### src/rtl/clk_pkg.sv
// rtl/clk_pkg.sv - shared mode encoding, field limits and month table for the wall-clock core
package clk_pkg;

    typedef enum logic [1:0] {
        MODE_CLOCK    = 2'd0,
        MODE_TIMER    = 2'd1,
        MODE_ALARM    = 2'd2,
        MODE_SET_TIME = 2'd3
    } mode_t;

    localparam logic [5:0] SEC_MAX  = 6'd59;
    localparam logic [5:0] MIN_MAX  = 6'd59;
    localparam logic [5:0] HR24_MAX = 6'd23;
    localparam logic [5:0] HR12_MAX = 6'd12;

    localparam logic [4:0] MONTH_DAYS [0:11] = '{
        5'd31, 5'd28, 5'd31, 5'd30, 5'd31, 5'd30,
        5'd31, 5'd31, 5'd30, 5'd31, 5'd30, 5'd31
    };

    function automatic logic [5:0] inc_wrap(input logic [5:0] v, input logic [5:0] max);
        return (v == max) ? 6'd0 : v + 6'd1;
    endfunction

    function automatic logic [4:0] month_len(input logic [3:0] month);
        logic [3:0] idx;
        idx = month - 4'd1;
        return MONTH_DAYS[idx];
    endfunction

endpackage

### src/rtl/clk_calendar.sv
// rtl/clk_calendar.sv - day/month/year counter advanced by the midnight carry
// CLK_LEAP_YEAR_EN: when defined, February of a Gregorian leap year has 29 days.
module clk_calendar
    import clk_pkg::*;
(
    input  logic        clk,
    input  logic        reset,
    input  logic        day_inc,
    output logic [4:0]  day,
    output logic [3:0]  month,
    output logic [11:0] year
);

    logic [4:0] last_day;

`ifdef CLK_LEAP_YEAR_EN
    function automatic logic is_leap(input logic [11:0] y);
        return ((y[1:0] == 2'd0) && ((y % 12'd100) != 12'd0)) || ((y % 12'd400) == 12'd0);
    endfunction
`endif

    always_comb begin
        last_day = month_len(month);
`ifdef CLK_LEAP_YEAR_EN
        if (month == 4'd2 && is_leap(year)) begin
            last_day = 5'd29;
        end
`endif
    end

    always_ff @(posedge clk) begin
        if (!reset) begin
            day   <= 5'd1;
            month <= 4'd1;
            year  <= 12'd2000;
        end else if (day_inc) begin
            if (day == last_day) begin
                day <= 5'd1;
                if (month == 4'd12) begin
                    month <= 4'd1;
                    year  <= year + 12'd1;
                end else begin
                    month <= month + 4'd1;
                end
            end else begin
                day <= day + 5'd1;
            end
        end
    end

endmodule

### src/rtl/clock_with_mode_fsm.sv
// rtl/clock_with_mode_fsm.sv - wall clock with calendar, countdown timer, daily alarm and button mode FSM
// Leap-year handling inside clk_calendar is selected by CLK_LEAP_YEAR_EN.
module clock_with_mode_fsm
    import clk_pkg::*;
#(
    parameter int TICKS_PER_SEC = 1
) (
    input  logic        clk,
    input  logic        reset,
    input  logic        mode_btn,
    input  logic        add_hour,
    input  logic        add_minute,
    input  logic        set_timer_btn,
    input  logic        set_alarm_btn,
    input  logic        AM_mode,
    output logic [5:0]  sec,
    output logic [5:0]  min,
    output logic [5:0]  hr,
    output logic        AM_PM,
    output logic [4:0]  day,
    output logic [3:0]  month,
    output logic [11:0] year,
    output logic        timer_buzzer,
    output logic        alarm_buzzer,
    output logic [5:0]  timer_min_left,
    output logic [5:0]  timer_sec_left
);

    localparam int PW = (TICKS_PER_SEC > 1) ? $clog2(TICKS_PER_SEC) : 1;
    localparam logic [PW-1:0] PRESC_LAST = PW'(TICKS_PER_SEC - 1);

    logic [PW-1:0] presc;
    logic          tick;
    logic mode_prev, hour_prev, minute_prev, timer_prev, alarm_prev;
    logic mode_edge, hour_edge, minute_edge, timer_edge, alarm_edge;
    mode_t mode, mode_nxt;
    logic [5:0] hr24, hr12, sec_nxt, min_nxt, hr_nxt;
    logic man_min, man_hr, min_carry, hr_carry, day_inc;
    logic [5:0] preset, preset_nxt, tmr_min, tmr_min_nxt, tmr_sec, tmr_sec_nxt;
    logic running, running_nxt, timer_buzzer_nxt;
    logic [5:0] alarm_min, alarm_min_nxt, alarm_hr, alarm_hr_nxt;
    logic armed, armed_nxt;

    assign tick        = (presc == PRESC_LAST);
    assign mode_edge   = mode_btn & ~mode_prev;
    assign hour_edge   = add_hour & ~hour_prev;
    assign minute_edge = add_minute & ~minute_prev;
    assign timer_edge  = set_timer_btn & ~timer_prev;
    assign alarm_edge  = set_alarm_btn & ~alarm_prev;

    always_comb begin
        mode_nxt = mode;
        if (mode_edge) begin
            case (mode)
                MODE_CLOCK:    mode_nxt = MODE_TIMER;
                MODE_TIMER:    mode_nxt = MODE_ALARM;
                MODE_ALARM:    mode_nxt = MODE_SET_TIME;
                MODE_SET_TIME: mode_nxt = MODE_CLOCK;
            endcase
        end
    end

    // A manual set of a field swallows the tick carry into it, and with it any further carry.
    always_comb begin
        man_min   = (mode == MODE_SET_TIME) && minute_edge;
        man_hr    = (mode == MODE_SET_TIME) && hour_edge;
        min_carry = tick && (sec == SEC_MAX) && !man_min;
        hr_carry  = min_carry && (min == MIN_MAX) && !man_hr;
        day_inc   = hr_carry && (hr24 == HR24_MAX);
        sec_nxt   = tick ? inc_wrap(sec, SEC_MAX) : sec;
        min_nxt   = (man_min || min_carry) ? inc_wrap(min, MIN_MAX) : min;
        hr_nxt    = (man_hr || hr_carry) ? inc_wrap(hr24, HR24_MAX) : hr24;
    end

    always_comb begin
        preset_nxt       = preset;
        tmr_min_nxt      = tmr_min;
        tmr_sec_nxt      = tmr_sec;
        running_nxt      = running;
        timer_buzzer_nxt = timer_buzzer;
        if (mode == MODE_TIMER && minute_edge && !running) begin
            preset_nxt = inc_wrap(preset, MIN_MAX);
        end
        if (timer_edge) begin
            if (timer_buzzer) begin
                timer_buzzer_nxt = 1'b0;
                running_nxt      = 1'b0;
            end else if (running) begin
                running_nxt = 1'b0;
            end else if (preset != 6'd0) begin
                tmr_min_nxt = preset;
                tmr_sec_nxt = 6'd0;
                running_nxt = 1'b1;
            end
        end else if (running && tick) begin
            if (tmr_sec == 6'd0) begin
                tmr_sec_nxt = SEC_MAX;
                tmr_min_nxt = tmr_min - 6'd1;
            end else begin
                tmr_sec_nxt = tmr_sec - 6'd1;
            end
            if (tmr_min == 6'd0 && tmr_sec == 6'd1) begin
                running_nxt      = 1'b0;
                timer_buzzer_nxt = 1'b1;
            end
        end
    end

    always_comb begin
        alarm_min_nxt = alarm_min;
        alarm_hr_nxt  = alarm_hr;
        if (mode == MODE_ALARM && minute_edge) alarm_min_nxt = inc_wrap(alarm_min, MIN_MAX);
        if (mode == MODE_ALARM && hour_edge)   alarm_hr_nxt  = inc_wrap(alarm_hr, HR24_MAX);
        armed_nxt = armed ^ alarm_edge;
    end

    always_ff @(posedge clk) begin
        if (!reset) begin
            presc        <= '0;
            mode_prev    <= 1'b0;
            hour_prev    <= 1'b0;
            minute_prev  <= 1'b0;
            timer_prev   <= 1'b0;
            alarm_prev   <= 1'b0;
            mode         <= MODE_CLOCK;
            sec          <= 6'd0;
            min          <= 6'd0;
            hr24         <= 6'd0;
            preset       <= 6'd0;
            tmr_min      <= 6'd0;
            tmr_sec      <= 6'd0;
            running      <= 1'b0;
            timer_buzzer <= 1'b0;
            alarm_min    <= 6'd0;
            alarm_hr     <= 6'd0;
            armed        <= 1'b0;
            alarm_buzzer <= 1'b0;
        end else begin
            presc        <= tick ? '0 : presc + 1'b1;
            mode_prev    <= mode_btn;
            hour_prev    <= add_hour;
            minute_prev  <= add_minute;
            timer_prev   <= set_timer_btn;
            alarm_prev   <= set_alarm_btn;
            mode         <= mode_nxt;
            sec          <= sec_nxt;
            min          <= min_nxt;
            hr24         <= hr_nxt;
            preset       <= preset_nxt;
            tmr_min      <= tmr_min_nxt;
            tmr_sec      <= tmr_sec_nxt;
            running      <= running_nxt;
            timer_buzzer <= timer_buzzer_nxt;
            alarm_min    <= alarm_min_nxt;
            alarm_hr     <= alarm_hr_nxt;
            armed        <= armed_nxt;
            // Compared against next-state time so the buzzer tracks the displayed minute exactly.
            alarm_buzzer <= armed_nxt && (hr_nxt == alarm_hr_nxt) && (min_nxt == alarm_min_nxt);
        end
    end

    clk_calendar u_calendar (
        .clk     (clk),
        .reset   (reset),
        .day_inc (day_inc),
        .day     (day),
        .month   (month),
        .year    (year)
    );

    always_comb begin
        if (hr24 == 6'd0)         hr12 = HR12_MAX;
        else if (hr24 > HR12_MAX) hr12 = hr24 - HR12_MAX;
        else                      hr12 = hr24;
    end

    assign hr             = AM_mode ? hr12 : hr24;
    assign AM_PM          = AM_mode && (hr24 >= HR12_MAX);
    assign timer_min_left = running ? tmr_min : preset;
    assign timer_sec_left = running ? tmr_sec : 6'd0;

endmodule

### config.mk
export PLATFORM = ihp-sg13g2
export DESIGN_NAME = clock_with_mode_fsm
export DESIGN_NICKNAME = d
export VERILOG_FILES = /design/src/rtl/clk_pkg.sv /design/src/rtl/clk_calendar.sv /design/src/rtl/clock_with_mode_fsm.sv
export SDC_FILE = /design/constraint.sdc
export NUM_CORES = 1
export LEC_CHECK = 0
export ABC_AREA = 1
export BUFFER_PORTS_ARGS = -buffer_cell sg13g2_buf_4
export CORE_AREA = 22 22 168 135
export CTS_CLUSTER_DIAMETER = 80
export DETAILED_ROUTE_END_ITERATION = 6
export DIE_AREA = 0 0 190 157
export PLACE_DENSITY = 0.74
export SYNTH_ARGS = -nofsm -noshare
export SYNTH_HDL_FRONTEND = slang
export SYNTH_SLANG_ARGS = --single-unit
### constraint.sdc
create_clock -name clk -period 1.8 [get_ports clk]
set_input_delay 0 -clock clk [delete_from_list [all_inputs] [get_ports clk]]
set_output_delay 0 -clock clk [all_outputs]
set_load 0.01 [all_outputs]
==> out/summary.txt, run 1 <==
IO Count - 62
Nets - 807
WL Metal3 - 7150 um
Initial antenna violation count - 0
Max incr delay on CP - 0.23 ns
CP max-delay cell - dfrbpq_1
Static Leak - 0.382 uW
Cells after synthesis - 629
Skew-Pair Late Insertion Delay - 0.30 ns
Post-layout minimum cycle time - 1.64 ns
Core Region - 16000 sq um
Htree depth - 4
Max Cap Viol - 0
Share of cells above drive strength 1 - 16.1%
Max-fanout violation count - 1
CP top delay family - simple AND/OR/NAND/NOR gates
Type of the tightest min-delay check - in2out
Synth warnings - 1
1st-pass router iterations - 4
Row cnt - 29
Worst path required time - 1.98 ns
Largest net degree at the start of global routing - 17
Total grt overflow - 0
Clock root buffer - buf_8
RSZ-0062 raised after global routing - no
Worst vdd ir - 0.00614 V
Port bufs - 61
# setup viols final - 0
Total track usage - 7.42%
Post-synthesis register bit count - 81
Pwr dens - 418 nW/um^2
Post_cts resized - 0
CTS tree - done
Most used cell along the critical path - nand2_2
Wire length on Metal2 - 8170 um
Post-Place Setup Slack - 0.213 ns
Area grow syn2layout - 28.2%
Final GP Congestion - 0.520
Crit end category - flop
Max FO, Critical Path - 8
Vias - 4303
Distinct cells, synth - 33
Final antenna-violating net count - 0
Max Slew Vio Count - 0
Ys flop type - dfrbpq_1
Vias in the first global route - 4336
Worst Path Class, Setup - reg2reg
Syn_area_per_cell - 13.6 sq um
Post-route clock period utilization - 91.2%
Final wirelength - 15600 um
CP Data Arrival Time - 1.82 ns
Most common cell in the netlist - nand2_1
Clk sinks - 81
Layout Skew - 0.00643 ns
Number of DRC markers in iteration 0 - 248
N_taps - 0
CTS clock-pin slew for the worst setup and hold paths - 0.03 ns
Global-route wire length before repair - 25500 um
Detailed placement HPWL - 12200 um
DRC viols - 0
Rel. slew slack - 90.2%
Bufs on Longest Clock Path - 2
Ordered cell list for the critical path - nand2_2, nor2_2, nand3_1, nand2_2, nand3_1, nand2_1, nand3_1, xnor2_1, nand2_2, nor2_2, nand2_2, nor2b_2
WP buf/inv - 0
Drt wl/cell - 19.2 um
Die outline height - 157 um
Max Clk Rate - 609 MHz
Outcome - finished with violations
Failing checks - fanout limit
Die Wd - 190 um
WL Metal4 - 291 um
Worst Slack Setup Final - 0.159 ns
Setup TNS - 0 ns
Post-synth top cells - nand2_1 (110), inv_1 (86), dfrbpq_1 (81)
Register area share after synthesis - 46.2%
Initial Utilization - 53.7%
Die area - 29800 sq um
DR vias/cell - 5.30
Slew @ Worst Pin - 0.246 ns
Mapped Area - 8590 sq um
Yosys top cell area share - 46.2%
# diodes - 0
Hold Violations, Final - 0
Cell taking the most area after synthesis - dfrbpq_1
Top cells by area, synth - dfrbpq_1 (46%), nand2_1 (9.3%), nor2_1 (6.5%)
Startpoint Class - flop
CTS buffer count - 17
cell families after synthesis:
| family | count (synthesis) | share of synthesized area, % |
|---|---|---|
| and+or+nand+nor | 339 | 34.0 |
| buffers and inverters | 107 | 7.29 |
| DFF | 81 | 46.2 |
| AOI/OAI and AO/OA | 76 | 8.30 |
| xor gates and xnor gates | 24 | 4.06 |
| other | 2 | 0.169 |
final cells by class:
type                    instances  area [sq um]
clock buffers                  17           749
inverters                      92           515
clock inverters                15          81.6
repair buffers                 86          1120
tie cells                      82           595
multi-input cells             439          3980
fillers                       776          4990
flip-flops and latches         81          3970
placed cells by master (no fill, tap or decap), drive strengths merged:
master,netlist,layout
dlygate4sd3,0,6
nand3b,1,1
nand2,131,131
inv,92,107
nor4,5,5
buf,15,97
a21o,3,3
nand2b,13,13
nor3,26,26
o21ai,33,33
nand3,42,42
nor2,90,90
tielo,1,1
tiehi,1,81
nand4,11,11
and2,3,3
and3,4,4
or2,1,1
a221oi,2,2
a22oi,1,1
xnor2,16,16
a21oi,37,37
nor2b,12,12
xor2,8,8
dfrbpq,81,81
state kept, by name, summed over array words and instances (netlist names), 2 cells and up:
| name | flops |
|---|---|
| tmr_sec | 6 |
| min | 6 |
| mode | 2 |
| tmr_min | 6 |
| alarm_min | 6 |
| hr24 | 6 |
| alarm_hr | 6 |
| u_calendar.day | 5 |
| u_calendar.year | 12 |
| u_calendar.month | 4 |
| sec | 6 |
| preset | 6 |
worst min-delay path, delay by kind of cell:
| kind | cells | cell delay, ns |
|---|---|---|
| compound gates | 1 | 0.04 |
| buf+inv | 3 | 0.18 |
path summary, 6_finish.rpt:
check | from | endpoint | depth (start not counted) | slack [ns]
setup / recovery | sec[0] | alarm_buzzer | 12 | 0.16
setup reg to reg | sec[0] | alarm_buzzer | 12 | 0.16
hold / removal | AM_mode | AM_PM | 4 | 0.23
hold reg to reg | u_calendar.day[4] | u_calendar.day[4] | 1 | 0.31
report_power, final:
part / internal [uW] / switching, uW
clock network: 1350 / 609
logic: 66.9 / 108
registers: 2450 / 16.3
total: 3870 / 733
metal layers:
metal	global-route usage [%]	vias up	part of all wire, %
Metal5	0	-	0.070
Metal1	-	2340	-
Metal4	0.0310	2	1.9
Metal3	12.3	74	46
Metal2	18.0	1887	52
through the flow:
| stage | util [%] | instances | power (uW) | hold slack, ns | cell area [sq um] |
|---|---|---|---|---|---|
| floorplan | - | 709 | 2590 | 0.0794 | 9170 |
| global placement | 63.0 | 774 | 2640 | 0.149 | 10100 |
| detailed placement | 63.0 | 774 | 2650 | 0.149 | 10100 |
| CTS | 68.8 | 812 | 4640 | 0.215 | 11000 |
| finish | 68.8 | 812 | 4600 | 0.228 | 11000 |
| global route | 68.8 | 812 | 4730 | 0.230 | 11000 |
repair_timing:
action                                  in CTS  in global routing
hold buffers                                 6                  0
setup buffers                                0                  0
endpoints found under the setup margin       0                  0
endpoints found under the hold margin       16                  0
No activity file was read; power rests on OpenSTA's default activity.
==> inputs of run 2 (changes only) <==
- CTS_BUF_LIST: default -> sg13g2_buf_16
==> run 2 against run 1 <==
Net effect: the flow still finishes with violations (fanout limit); die area is the same; clock-buffer cell count is the same; setup slack gained 0.011 ns; clock power is essentially flat; fmax grew 0.66%; largest cell class unchanged.
==> out/summary.txt, run 2 (synthesized netlist as in run 1, its figures left out) <==
Commonest non-fill, non-tap cell in the layout - nand2_1
Rel. slew slack - 90.1%
Max Clk Rate - 613 MHz
Post-layout minimum cycle time - 1.63 ns
CTS clock-pin slew for the worst setup and hold paths - 0.02 ns
# setup viols final - 0
Final antenna-violating net count - 0
Most used cell along the critical path - nand2_2
Row cnt - 29
# diodes - 0
Reg2reg setup slack - 0.17 ns
Max incr delay on CP - 0.22 ns
Worst vdd ir - 0.00615 V
Die area - 29800 sq um
CTS buffer count - 17
Inst Count DP - 774
Largest net degree at the start of global routing - 17
Fillcell total - 775
IO Count - 62
CP Data Arrival Time - 1.73 ns
WP buf/inv - 0
CP top delay family - simple AND/OR/NAND/NOR gates
Number of DRC markers in iteration 0 - 229
1st-pass router iterations - 4
Setup TNS - 0 ns
CP Depth - 12
FF+latch area - 3970 sq um
Slew @ Worst Pin - 0.247 ns
Worst r2r dst - alarm_buzzer
Share of cells above drive strength 1 - 16.1%
Nets - 807
Area grow syn2layout - 28.5%
Switching share of power - 15.8%
Hold_buf cts - 6
Die outline height - 157 um
Skew-Pair Late Insertion Delay - 0.22 ns
Post-Layout Cell Count - 812
Hold_sp - AM_mode
Internal power - 3900 uW
N_taps - 0
Worst r2r src - sec[0]
Crit end category - flop
Detailed placement HPWL - 12200 um
Initial antenna violation count - 0
Worst path required time - 1.90 ns
Outcome - finished with violations
Bufs on Longest Clock Path - 2
Die Wd - 190 um
Postcts setup bufs - 0
Static Leak - 0.381 uW
Startpoint Class - flop
Pwr dens - 420 nW/um^2
Clock root buffer - buf_16
Drt wl/cell - 19.3 um
Core Region - 16000 sq um
Total grt overflow - 0
Worst hold stages - 4
Port bufs - 61
Multi-input gate area - 3980 sq um
Failing checks - fanout limit
Vias - 4303
DR vias/cell - 5.30
DRC viols - 0
Reg power frac - 53.2%
RSZ-0062 raised after global routing - no
Max Slew Vio Count - 0
Final GP Congestion - 0.520
Global-route wire length before repair - 25500 um
Worst R2R Path Depth - 12
Htree depth - 4
WL Metal4 - 286 um
Max Cap Viol - 0
Max FO, Critical Path - 8
Total track usage - 7.43%
Max-fanout violation count - 1
Layout Skew - 0.00570 ns
WL Metal3 - 7150 um
Reg with most FFs - u_calendar.year
Clk pwr share - 43.0%
Ordered cell list for the critical path - nand2_2, nor2_2, nand3_1, nand2_2, nand3_1, nand2_1, nand3_1, xnor2_1, nand2_2, nor2_2, nand2_2, nor2b_2
Hold Violations, Final - 0
Gate power share - 3.8%
Type of the tightest min-delay check - in2out
Hold Crit Endpoint - AM_PM
Max reg flops - 12
Vias in the first global route - 4336
Most frequent cells in the layout - nand2_1 (110), inv_1 (101), dfrbpq_1 (81), tiehi (81), nor2_1 (77)
Utilization after layout - 69.0%
CTS tree - done
CP max-delay cell - dfrbpq_1
Initial Utilization - 53.7%
Final wirelength - 15600 um
Post_cts resized - 0
Post-route clock period utilization - 90.6%
Switching Power - 733 uW
Worst Path Class, Setup - reg2reg
Wire length on Metal2 - 8210 um
Clk sinks - 81
==> run 2: changes by cell type in the layout (fill, tap and decap cells not counted) <==
cell    previous run  this run
buf_16            16        17
buf_8              1         0
==> run 2: worst max path at each step <==
stage / end / slack, ns / start
after detailed placement: alarm_buzzer / 0.21 / sec[0]
after CTS: alarm_buzzer / 0.18 / sec[0]
after floorplan: alarm_buzzer / 0.47 / sec[0]
after global placement: alarm_buzzer / 0.28 / min[0]
after global routing: alarm_buzzer / 0.009 / sec[0]
final: alarm_buzzer / 0.17 / sec[0]
==> run 2: layer usage <==
metal / global-route usage (%) / part of all wire [%] / vias up
Metal1: - / - / 2338
Metal2: 18.0 / 52 / 1889
Metal3: 12.4 / 46 / 76
Metal4: 0.0310 / 1.8 / 0
Metal5: 0 / 0 / -
==> run 2: worst min-delay path, stage by stage <==
cell,delay (ns)
buf_4,0.06
inv_1,0.04
a21oi_1,0.04
buf_4,0.08
==> run 2: final cells by class <==
class                      count  share of cell area (%)
timing repair buffer          86                    10.2
inverter                      92                    4.67
sequential                    81                    36.0
multi-input combinational    439                    36.1
clock buffer                  17                    6.99
tie                           82                    5.40
clock inverter                15                   0.740
==> run 2: stage by stage <==
step	hold WS [ns]	area (sq um)	total power (uW)	setup slack [ns]
final	0.232	11000	4640	0.170
after global routing	0.248	11000	4760	0.00936
after CTS	0.236	11000	4670	0.176
after detailed placement	0.149	10100	2650	0.213
after global placement	0.149	10100	2640	0.276
after floorplan	0.0794	9170	2590	0.467
==> run 2: power groups by stage <==
stage | combinational, uW | sequential [uW] | clock [uW]
after floorplan | 111 | 2480 | 0
after global placement | 158 | 2480 | 0
after detailed placement | 163 | 2490 | 0
after CTS | 172 | 2470 | 2030
after global routing | 197 | 2470 | 2100
final | 175 | 2470 | 1990
==> inputs of run 3 (changes only) <==
- BUFFER_PORTS_ARGS: -buffer_cell sg13g2_buf_4 -> default
- CORE_AREA: 22 22 168 135 -> 22 22 163 138
- DIE_AREA: 0 0 190 157 -> 0 0 185 160
- DONT_BUFFER_PORTS: default -> 1
- PLACE_DENSITY: 0.74 -> 0.7
==> run 3 against run 2 <==
Net effect: the flow still finishes with violations (fanout limit); global-route usage is 0.085 points lower; sequential share of layout area is 2.7 points higher; hold slack worse by 0.20 ns; via count is 3.5% lower; critical endpoint unchanged.
==> out/summary.txt, run 3 (synthesized netlist as in run 1, its figures left out) <==
Failing checks - fanout limit
Nets - 754
Post-layout minimum cycle time - 1.62 ns
FF+latch area - 3970 sq um
Initial Utilization - 53.8%
Switching Power - 732 uW
Worst vdd ir - 0.00808 V
Commonest non-fill, non-tap cell in the layout - nand2_1
Setup TNS - 0 ns
DRC viols - 0
CTS buffer count - 17
Rel. slew slack - 89.3%
Layout Skew - 0.0104 ns
Die outline height - 160 um
Final wirelength - 15800 um
CP top delay family - simple AND/OR/NAND/NOR gates
Wire length on Metal2 - 8100 um
CP Depth - 13
Worst hold stages - 2
Detailed placement HPWL - 12000 um
Max incr delay on CP - 0.24 ns
CP Data Arrival Time - 1.71 ns
Drt wl/cell - 20.9 um
Clk pwr share - 43.2%
Crit end category - flop
Die Wd - 185 um
Max Cap Viol - 0
# setup viols final - 0
Reg power frac - 53.4%
Worst Path Class, Setup - reg2reg
WL Metal3 - 7260 um
Row cnt - 30
Pwr dens - 451 nW/um^2
Worst R2R Path Depth - 13
CTS clock-pin slew for the worst setup and hold paths - 0.02 ns
Max-fanout violation count - 1
WP buf/inv - 1
Max FO, Critical Path - 6
Clk sinks - 81
Worst Slack Setup Final - 0.182 ns
Reg with most FFs - u_calendar.year
Max reg flops - 12
Die area - 29600 sq um
CP max-delay cell - dfrbpq_1
Initial antenna violation count - 0
Final antenna-violating net count - 0
Worst path required time - 1.89 ns
Area grow syn2layout - 19.4%
Most frequent cells in the layout - nand2_1 (110), inv_1 (101), dfrbpq_1 (81), tiehi (81), nor2_1 (77)
Vias in the first global route - 4178
Outcome - finished with violations
Clock root buffer - buf_16
Number of DRC markers in iteration 0 - 280
Startpoint Class - flop
Max Clk Rate - 618 MHz
Total track usage - 7.35%
Core Region - 15900 sq um
Most used cell along the critical path - nand2_2
Slew @ Worst Pin - 0.268 ns
Static Leak - 0.410 uW
Global-route wire length before repair - 25300 um
IO Count - 62
CTS tree - done
Port bufs - 0
RSZ-0062 raised after global routing - no
Vias - 4154
Ordered cell list for the critical path - nand2_2, nor2_2, nand3_1, nand2_2, buf_1, nand4_1, nand2_1, nor2_1, nand2_1, nand3_1, nor2_2, nand2_2, nor2b_2
Switching share of power - 15.8%
Share of cells above drive strength 1 - 9.22%
Hold Slack - 0.0303 ns
Final GP Congestion - 0.518
N_taps - 0
Htree depth - 4
Fillcell total - 827
Internal power - 3890 uW
# diodes - 0
Post_cts resized - 0
Post-route clock period utilization - 89.9%
Multi-input gate area - 3980 sq um
Max Slew Vio Count - 0
Total grt overflow - 0
DR vias/cell - 5.47
WL Metal4 - 485 um
Hold Violations, Final - 0
Skew-Pair Late Insertion Delay - 0.22 ns
1st-pass router iterations - 4
Post-Place Setup Slack - 0.227 ns
Bufs on Longest Clock Path - 2
Type of the tightest min-delay check - in2reg
Largest net degree at the start of global routing - 25
Gate power share - 3.4%
[run 3: power groups by stage]
stage                     Sequential, uW  Combinational [uW]  Clock (uW)
after floorplan                     2480                 111           0
final                               2470                 157        2000
after detailed placement            2490                 130           0
after global placement              2490                 127           0
after CTS                           2470                 152        2030
after global routing                2470                 179        2090
[run 3: final cells by class]
| class | instances | share of cell area, % |
|---|---|---|
| clock inverter | 15 | 0.797 |
| inverter | 92 | 5.03 |
| sequential | 81 | 38.7 |
| tie | 82 | 5.81 |
| clock buffer | 17 | 7.52 |
| multi-input combinational | 439 | 38.8 |
| timing repair buffer | 33 | 3.31 |
[run 3: what timing repair did]
| item | CTS | global route |
|---|---|---|
| endpoints found under the setup margin | 0 | 1 |
| endpoints found under the hold margin | 36 | 0 |
| setup buffers | 0 | 1 |
| hold buffers | 11 | 0 |
[run 3: worst paths after layout]
| path | startpoint | endpoint | slack (ns) |
|---|---|---|---|
| hold reg to reg | armed | armed | 0.31 |
| setup / recovery | sec[0] | alarm_buzzer | 0.18 |
| hold / removal | reset | u_calendar.year[5] | 0.03 |
| setup reg to reg | sec[0] | alarm_buzzer | 0.18 |
[run 3: metal layers]
metal	vias up	global-route usage [%]	part of all wire (%)
Metal5	-	0	0
Metal4	0	0	3.1
Metal3	103	12.2	46
Metal2	1820	17.8	51
Metal1	2231	-	-
[run 3: stage by stage]
step	utilization (%)	instances	power, uW	cell area, sq um
2_1_floorplan	-	709	2590	9170
3_5_place_dp	57.5	710	2620	9170
6_report	64.3	759	4630	10200
5_1_grt	64.3	759	4740	10200
3_3_place_gp	57.5	710	2610	9170
4_1_cts	64.0	753	4650	10200
